**config.mk**
```make
export PLATFORM = ihp-sg13g2
export DESIGN_NAME = layer_seq_flat
export DESIGN_NICKNAME = d
export VERILOG_FILES = /design/src/rtl/layer_seq_if.sv /design/src/rtl/layer_seq.sv /design/src/flat_wrapper.sv
export SDC_FILE = /design/constraint.sdc
export NUM_CORES = 1
export LEC_CHECK = 0
export ABC_AREA = 1
export BUFFER_PORTS_ARGS = -buffer_cell sg13g2_buf_2
export CAP_MARGIN = 20
export CORE_ASPECT_RATIO = 0.9
export CORE_MARGIN = 20
export CORE_UTILIZATION = 57
export CTS_CLUSTER_DIAMETER = 150
export DETAILED_ROUTE_END_ITERATION = 7
export PLACE_DENSITY = 0.9
export SETUP_SLACK_MARGIN = 0.3
export SYNTH_ARGS = -nofsm -noshare
export SYNTH_HDL_FRONTEND = slang
export SYNTH_SLANG_ARGS = --single-unit
export TNS_END_PERCENT = 1
```
**constraint.sdc**
```tcl
create_clock -name clk -period 5 [get_ports clk]
set_input_delay 1.5 -clock clk [delete_from_list [all_inputs] [get_ports clk]]
set_output_delay 1.5 -clock clk [all_outputs]
set_load 0.005 [all_outputs]
```
**src/rtl/layer_seq_if.sv**
```systemverilog
// Bus bundle between the layer sequencer and its frame buffer, layer datapath and result sink.
// The master side is the sequencer; the slave side is the surrounding environment.
interface layer_seq_if #(
  parameter int unsigned DIM = 32,
  parameter int unsigned K   = 5
);
  localparam int unsigned NPIX   = DIM * DIM;
  localparam int unsigned SIDE   = (DIM - K + 1) / 2;
  localparam int unsigned NOUT   = SIDE * SIDE;
  localparam int unsigned ADDR_W = $clog2(NPIX);
  localparam int unsigned POS_W  = $clog2(NOUT);

  logic                    mem_en;
  logic [ADDR_W-1:0]       mem_addr;
  logic [7:0]              mem_rdata;
  logic signed [8:0]       pxl_out;
  logic                    pxl_valid;
  logic                    layer_rst;
  logic                    layer_valid;
  logic signed [8:0]       layer_out;
  logic                    res_valid;
  logic signed [8:0]       res_data;
  logic [POS_W-1:0]        res_row;
  logic [POS_W-1:0]        res_col;

  modport master (
    output mem_en, mem_addr, pxl_out, pxl_valid, layer_rst,
           res_valid, res_data, res_row, res_col,
    input  mem_rdata, layer_valid, layer_out
  );

  modport slave (
    input  mem_en, mem_addr, pxl_out, pxl_valid, layer_rst,
           res_valid, res_data, res_row, res_col,
    output mem_rdata, layer_valid, layer_out
  );
endinterface

```
**src/rtl/layer_seq.sv**
```systemverilog
// Frame sequencer: clears the layer, streams one DIM x DIM frame into it and collects
// the NOUT results into an output grid, with abort, overflow and drain-timeout handling.
module layer_seq #(
  parameter int unsigned DIM       = 32,
  parameter int unsigned K         = 5,
  parameter int unsigned DRAIN_MAX = 256
) (
  input  logic          clk,
  input  logic          reset,
  input  logic          start,
  input  logic          abort,
  layer_seq_if.master   bus,
  output logic          busy,
  output logic          done,
  output logic          err
);
  localparam int unsigned NPIX   = DIM * DIM;
  localparam int unsigned SIDE   = (DIM - K + 1) / 2;
  localparam int unsigned NOUT   = SIDE * SIDE;
  localparam int unsigned ADDR_W = $clog2(NPIX);
  localparam int unsigned POS_W  = $clog2(NOUT);
  localparam int unsigned CNT_W  = $clog2(NOUT + 1);
  localparam int unsigned DRN_W  = $clog2(DRAIN_MAX + 1);

  typedef enum logic [2:0] {
    S_IDLE,
    S_CLEAR,
    S_STREAM,
    S_DRAIN,
    S_FIN
  } state_t;

  state_t              state_q, state_d;
  logic                clr_q, clr_d;
  logic [ADDR_W-1:0]   addr_q, addr_d;
  logic [CNT_W-1:0]    cnt_q, cnt_d;
  logic [POS_W-1:0]    row_q, row_d, col_q, col_d;
  logic [DRN_W-1:0]    drn_q, drn_d;
  logic                mem_en_q, mem_en_d;
  logic                pxl_valid_q, pxl_valid_d;
  logic                layer_rst_q, layer_rst_d;
  logic                res_valid_q, res_valid_d;
  logic signed [8:0]   res_data_q, res_data_d;
  logic [POS_W-1:0]    res_row_q, res_row_d, res_col_q, res_col_d;
  logic                busy_q, busy_d;
  logic                done_q, done_d;
  logic                err_q, err_d;
  logic                abort_hit, take, accept;

  // Next-state and next-output logic
  always_comb begin
    state_d     = state_q;
    clr_d       = clr_q;
    addr_d      = addr_q;
    cnt_d       = cnt_q;
    row_d       = row_q;
    col_d       = col_q;
    drn_d       = drn_q;
    res_valid_d = 1'b0;
    res_data_d  = res_data_q;
    res_row_d   = res_row_q;
    res_col_d   = res_col_q;
    err_d       = err_q;

    abort_hit = abort && (state_q == S_CLEAR || state_q == S_STREAM || state_q == S_DRAIN);
    take      = bus.layer_valid && (state_q == S_STREAM || state_q == S_DRAIN) && !abort_hit;
    accept    = take && (cnt_q < CNT_W'(NOUT));

    // A result beyond the full grid is dropped and flagged
    if (take && !accept && state_q == S_STREAM) err_d = 1'b1;

    if (accept) begin
      res_valid_d = 1'b1;
      res_data_d  = bus.layer_out;
      res_row_d   = row_q;
      res_col_d   = col_q;
      cnt_d       = cnt_q + CNT_W'(1);
      if (col_q == POS_W'(SIDE - 1)) begin
        col_d = '0;
        row_d = row_q + POS_W'(1);
      end else begin
        col_d = col_q + POS_W'(1);
      end
    end

    case (state_q)
      S_IDLE: begin
        if (start) begin
          state_d   = S_CLEAR;
          clr_d     = 1'b0;
          addr_d    = '0;
          cnt_d     = '0;
          row_d     = '0;
          col_d     = '0;
          drn_d     = '0;
          res_row_d = '0;
          res_col_d = '0;
          err_d     = 1'b0;
        end
      end
      S_CLEAR: begin
        if (clr_q) state_d = S_STREAM;
        else       clr_d   = 1'b1;
      end
      S_STREAM: begin
        if (addr_q == ADDR_W'(NPIX - 1)) begin
          state_d = S_DRAIN;
          drn_d   = '0;
        end else begin
          addr_d = addr_q + ADDR_W'(1);
        end
      end
      S_DRAIN: begin
        if (cnt_d == CNT_W'(NOUT)) begin
          state_d = S_FIN;
        end else if (drn_q == DRN_W'(DRAIN_MAX - 1)) begin
          state_d = S_FIN;
          err_d   = 1'b1;
        end else begin
          drn_d = drn_q + DRN_W'(1);
        end
      end
      S_FIN:   state_d = S_IDLE;
      default: state_d = S_IDLE;
    endcase

    // Abort overrides every transition and leaves the error flag as it was
    if (abort_hit) begin
      state_d = S_IDLE;
      err_d   = err_q;
    end

    mem_en_d    = (state_d == S_STREAM);
    pxl_valid_d = mem_en_q;
    layer_rst_d = (state_d == S_CLEAR) || abort_hit;
    busy_d      = (state_d != S_IDLE);
    done_d      = (state_d == S_FIN);
  end

  // State and output registers
  always_ff @(posedge clk or negedge reset) begin
    if (!reset) begin
      state_q     <= S_IDLE;
      clr_q       <= 1'b0;
      addr_q      <= '0;
      cnt_q       <= '0;
      row_q       <= '0;
      col_q       <= '0;
      drn_q       <= '0;
      mem_en_q    <= 1'b0;
      pxl_valid_q <= 1'b0;
      layer_rst_q <= 1'b1;
      res_valid_q <= 1'b0;
      res_data_q  <= '0;
      res_row_q   <= '0;
      res_col_q   <= '0;
      busy_q      <= 1'b0;
      done_q      <= 1'b0;
      err_q       <= 1'b0;
    end else begin
      state_q     <= state_d;
      clr_q       <= clr_d;
      addr_q      <= addr_d;
      cnt_q       <= cnt_d;
      row_q       <= row_d;
      col_q       <= col_d;
      drn_q       <= drn_d;
      mem_en_q    <= mem_en_d;
      pxl_valid_q <= pxl_valid_d;
      layer_rst_q <= layer_rst_d;
      res_valid_q <= res_valid_d;
      res_data_q  <= res_data_d;
      res_row_q   <= res_row_d;
      res_col_q   <= res_col_d;
      busy_q      <= busy_d;
      done_q      <= done_d;
      err_q       <= err_d;
    end
  end

  // Read data arrives in the pxl_valid cycle, so the pixel is a zero-extended pass-through
  assign bus.pxl_out   = pxl_valid_q ? $signed({1'b0, bus.mem_rdata}) : 9'sd0;
  assign bus.mem_en    = mem_en_q;
  assign bus.mem_addr  = addr_q;
  assign bus.pxl_valid = pxl_valid_q;
  assign bus.layer_rst = layer_rst_q;
  assign bus.res_valid = res_valid_q;
  assign bus.res_data  = res_data_q;
  assign bus.res_row   = res_row_q;
  assign bus.res_col   = res_col_q;
  assign busy          = busy_q;
  assign done          = done_q;
  assign err           = err_q;
endmodule

```
**src/flat_wrapper.sv**
```systemverilog
// flat-port wrapper written by rule: the top's interface ports become plain ports
module layer_seq_flat 
#(
  parameter int unsigned DIM       = 32,
  parameter int unsigned K         = 5,
  parameter int unsigned DRAIN_MAX = 256
)
  (clk, reset, start, abort, busy, done, err, bus_mem_en, bus_mem_addr, bus_pxl_out, bus_pxl_valid, bus_layer_rst, bus_res_valid, bus_res_data, bus_res_row, bus_res_col, bus_mem_rdata, bus_layer_valid, bus_layer_out);
  layer_seq_if #(.DIM(DIM), .K(K)) bus_i ();
  input  logic clk;
  input  logic reset;
  input  logic start;
  input  logic abort;
  output logic busy;
  output logic done;
  output logic err;
  output wire logic [$bits(bus_i.mem_en)-1:0] bus_mem_en;
  output wire logic [$bits(bus_i.mem_addr)-1:0] bus_mem_addr;
  output wire logic [$bits(bus_i.pxl_out)-1:0] bus_pxl_out;
  output wire logic [$bits(bus_i.pxl_valid)-1:0] bus_pxl_valid;
  output wire logic [$bits(bus_i.layer_rst)-1:0] bus_layer_rst;
  output wire logic [$bits(bus_i.res_valid)-1:0] bus_res_valid;
  output wire logic [$bits(bus_i.res_data)-1:0] bus_res_data;
  output wire logic [$bits(bus_i.res_row)-1:0] bus_res_row;
  output wire logic [$bits(bus_i.res_col)-1:0] bus_res_col;
  input wire logic [$bits(bus_i.mem_rdata)-1:0] bus_mem_rdata;
  input wire logic [$bits(bus_i.layer_valid)-1:0] bus_layer_valid;
  input wire logic [$bits(bus_i.layer_out)-1:0] bus_layer_out;
  assign bus_mem_en = bus_i.mem_en;
  assign bus_mem_addr = bus_i.mem_addr;
  assign bus_pxl_out = bus_i.pxl_out;
  assign bus_pxl_valid = bus_i.pxl_valid;
  assign bus_layer_rst = bus_i.layer_rst;
  assign bus_res_valid = bus_i.res_valid;
  assign bus_res_data = bus_i.res_data;
  assign bus_res_row = bus_i.res_row;
  assign bus_res_col = bus_i.res_col;
  assign bus_i.mem_rdata = bus_mem_rdata;
  assign bus_i.layer_valid = bus_layer_valid;
  assign bus_i.layer_out = bus_layer_out;
  layer_seq #(.DIM(DIM), .K(K), .DRAIN_MAX(DRAIN_MAX)) u_core (.clk(clk), .reset(reset), .start(start), .abort(abort), .bus(bus_i), .busy(busy), .done(done), .err(err));
endmodule
```
==> results.json <==
{
  "status": "finished, violations left",
  "violations": "max-fanout violations",
  "cp-endpoint": "bus_pxl_out[1]",
  "final_util_pct": 69.7,
  "synth.most_common_cell": "dfrbpq_1",
  "start_util_pct": 59.4,
  "power_leakage_nw": 259,
  "synth_nets": 442,
  "overflow": 0,
  "antenna_left": 0,
  "multi_input_area_sq_um": 2260,
  "dieHeight_um": 142,
  "timing.slew.headroom_pct": 87.8,
  "synthTopCellsByArea": "dfrbpq_1 58%, inv_1 6.1%, nand2_1 5.9%",
  "clock-sinks": 78,
  "drv_fanout": 1,
  "pwr-share-seq_pct": 59.4,
  "fin_ws_ns": 1.76,
  "crit_top_cell": "buf_2",
  "powerDensity_nw_per_um2": 232,
  "r2r-end": "u_core.drn_q[5]",
  "numCtsBuffers": 17,
  "crit_start": "bus_mem_rdata[1]",
  "yosys-top-cells-count": "78 x dfrbpq_1, 74 x inv_1, 54 x nand2_1, 51 x nor2_1, 32 x o21ai_1",
  "crit_path_end_kind": "output pin",
  "rsz0062_at_grt": "false",
  "grt_usage_pct": 7.77,
  "coreArea_sq_um": 11100,
  "syn_avg_cell_area_sq_um": 15.8,
  "clkLatencyLatePin_ns": 0.33,
  "synth_flop_cell": "dfrbpq_1",
  "finalSetupViolations": 0,
  "ys_types": 27,
  "grt_antenna_before_repair": 0,
  "drt_drc_violations_left": 0,
  "ctsHoldBuffers": 0,
  "slew_viol_final": 0,
  "clock_skew_ns": 0.00658,
  "netlist_area_sq_um": 6620,
  "setup_tns_ns": 0,
  "dpl_worst_slack_ns": 1.77,
  "synth_top_area_cell": "dfrbpq_1",
  "clockRootBuffer": "buf_4",
  "htree_levels": 4,
  "cp_data_required_time_ns": 3.50,
  "cts_tree": "built",
  "vias": 3031,
  "busiest_layer": "Metal2",
  "die_w_um": 154,
  "fin_worst_hold_slack_ns": 0.205,
  "area_growth_pct": 17.2,
  "metal3_usage_pct": 11.1,
  "gp_congestion": 0.496,
  "std_cell_rows": 26,
  "postCtsSetupBuffers": 0,
  "start_kind": "input port",
  "metal2_usage_pct": 21.3,
  "cp_max_fo": 1,
  "yosys_warnings": 1,
  "fmax_mhz": 309,
  "yosys_register_bits": 78,
  "portBuffers": 71,
  "rr_startpoint": "u_core.done",
  "diodes": 0,
  "ios": 73,
  "clockBufferDepth": 2,
  "yosysSeqAreaShare_pct": 57.8,
  "seq_area_sq_um": 3820,
  "combPwrFrac_pct": 18.6,
  "synth_cells": 420,
  "drtIter0Drc": 161,
  "vdd_drop_max_uv": 4150,
  "drv_cap": 0,
  "drive_gt1_share_pct": 19.2,
  "crit_chain": "buf_2 > nand2_1 > inv_1 > buf_2",
  "p_int_mw": 1.41,
  "dpl.hpwl_um": 9670,
  "min_path_type": "reg -> reg",
  "p_switching_mw": 0.390,
  "critPathMaxStageDelay_ns": 0.08,
  "p_sw_share_pct": 21.7,
  "drt-wirelength-per-cell_um": 22.7,
  "r2r_setup_slack_ns": 3.12,
  "criticalPathCategory": "in -> out",
  "first_global_vias": 3060,
  "die-area_sq_um": 21800,
  "synth_top_area_share_pct": 57.8,
  "fin_nets": 548,
  "firstDrtPassIters": 4,
  "grt_max_degree": 17,
  "num-fill-cells": 512,
  "clkTransAtPathRegs_ns": 0.03,
  "fin_crit_ns": 3.24,
  "r2r_cells": 17,
  "tightest_slew_ns": 0.305,
  "grt_pass1_wl_um": 19100,
  "cts_resized": 0,
  "num_tap_cells": 0,
  "routed_wl_um": 12000,
  "clkPwrFrac_pct": 22.0,
  "use_metal4_pct": 0.0648,
  "fin_crit_sh_pct": 64.7,
  "finalHoldViolCount": 0,
  "cp.arrival_ns": 1.74,
  "crit_slowest_cell": "buf_2",
  "viasPerCell": 5.76
}
worst max-delay path, delay by kind of cell:
kind | cells | cell delay [ns]
and+or+nand+nor | 1 | 0.06
buffers and inverters | 3 | 0.18
metal layers:
layer / wire (um) / part of all wire (%) / vias to the layer above
Metal1: - / - / 1610
Metal2: 6840 / 57 / 1335
Metal3: 4670 / 39 / 84
Metal4: 441 / 3.7 / 2
Metal5: 11 / 0.092 / -
logic make-up after synthesis:
kind of cell | count (synthesis) | share of synthesized area, %
AO/OA/AOI/OAI | 63 | 8.75
XOR/XNOR | 4 | 0.878
buffers and inverters | 87 | 7.93
flip-flops | 78 | 57.8
multiplexers | 9 | 2.47
other | 1 | 0.110
AND/OR/NAND/NOR | 178 | 22.1
placed cells by master (no fill, tap or decap):
master	netlist	routed
dfrbpq_1	78	78
inv_1	74	76
buf_2	0	71
nand2_1	54	54
nor2_1	51	51
o21ai_1	32	32
a21oi_1	29	29
buf_1	9	27
nor3_1	23	23
nand3_1	21	21
buf_8	1	16
mux2_1	9	9
nor2b_1	5	5
nor2_2	5	5
nand2_2	5	5
nand2b_1	5	5
xnor2_1	4	4
nand4_1	3	3
nor4_1	2	2
and2_1	2	2
inv_4	1	1
inv_2	1	1
nor3_2	1	1
and3_1	1	1
a221oi_1	1	1
a22oi_1	1	1
tielo	1	1
buf_4	1	1
power by group through the flow:
stage	sequential, mW	clock [mW]	combinational, mW
global route	1.08	0.422	0.378
floorplan	1.07	0	0.184
global placement	1.07	0	0.321
finish	1.07	0.396	0.334
detailed placement	1.08	0	0.336
CTS	1.07	0.401	0.339
sequential cells by signal, indices dropped and copies added, names as in the netlist:
name	cells
u_core.bus.layer_rst	1
u_core.bus.mem_addr	10
u_core.bus.mem_en	1
u_core.bus.pxl_valid	1
u_core.bus.res_col	8
u_core.bus.res_data	9
u_core.bus.res_row	8
u_core.bus.res_valid	1
u_core.busy	1
u_core.clr_q	1
u_core.cnt_q	8
u_core.col_q	8
u_core.done	1
u_core.drn_q	9
u_core.err	1
u_core.row_q	8
u_core.state_q	2
worst min path at each step:
stage / startpoint / endpoint / cells after the start / slack, ns
2_1_floorplan: u_core.bus.mem_en / u_core.bus.pxl_valid / 0 / 0.20
3_3_place_gp: u_core.bus.mem_en / u_core.bus.pxl_valid / 0 / 0.20
3_5_place_dp: u_core.bus.mem_en / u_core.bus.pxl_valid / 0 / 0.20
4_1_cts: u_core.bus.mem_en / u_core.bus.pxl_valid / 0 / 0.21
5_1_grt: u_core.bus.mem_en / u_core.bus.pxl_valid / 0 / 0.22
6_report: u_core.bus.mem_en / u_core.bus.pxl_valid / 0 / 0.21
stage by stage:
step                std cells  cell area, sq um  total power [mW]
floorplan                 420              6620              1.25
global placement          507              7350              1.39
detailed placement        507              7350              1.41
CTS                       526              7750              1.81
global route              526              7750              1.88
finish                    526              7750              1.80
area by class of cell:
| type | instances | area share, % |
|---|---|---|
| multi-input cells | 254 | 29.2 |
| inverters | 76 | 5.43 |
| flip-flops and latches | 78 | 49.3 |
| clock buffers | 17 | 5.05 |
| repair buffers | 98 | 10.8 |
| tie cells | 1 | 0.0936 |
| clock inverters | 2 | 0.140 |
(Power assumes the default switching activity.)
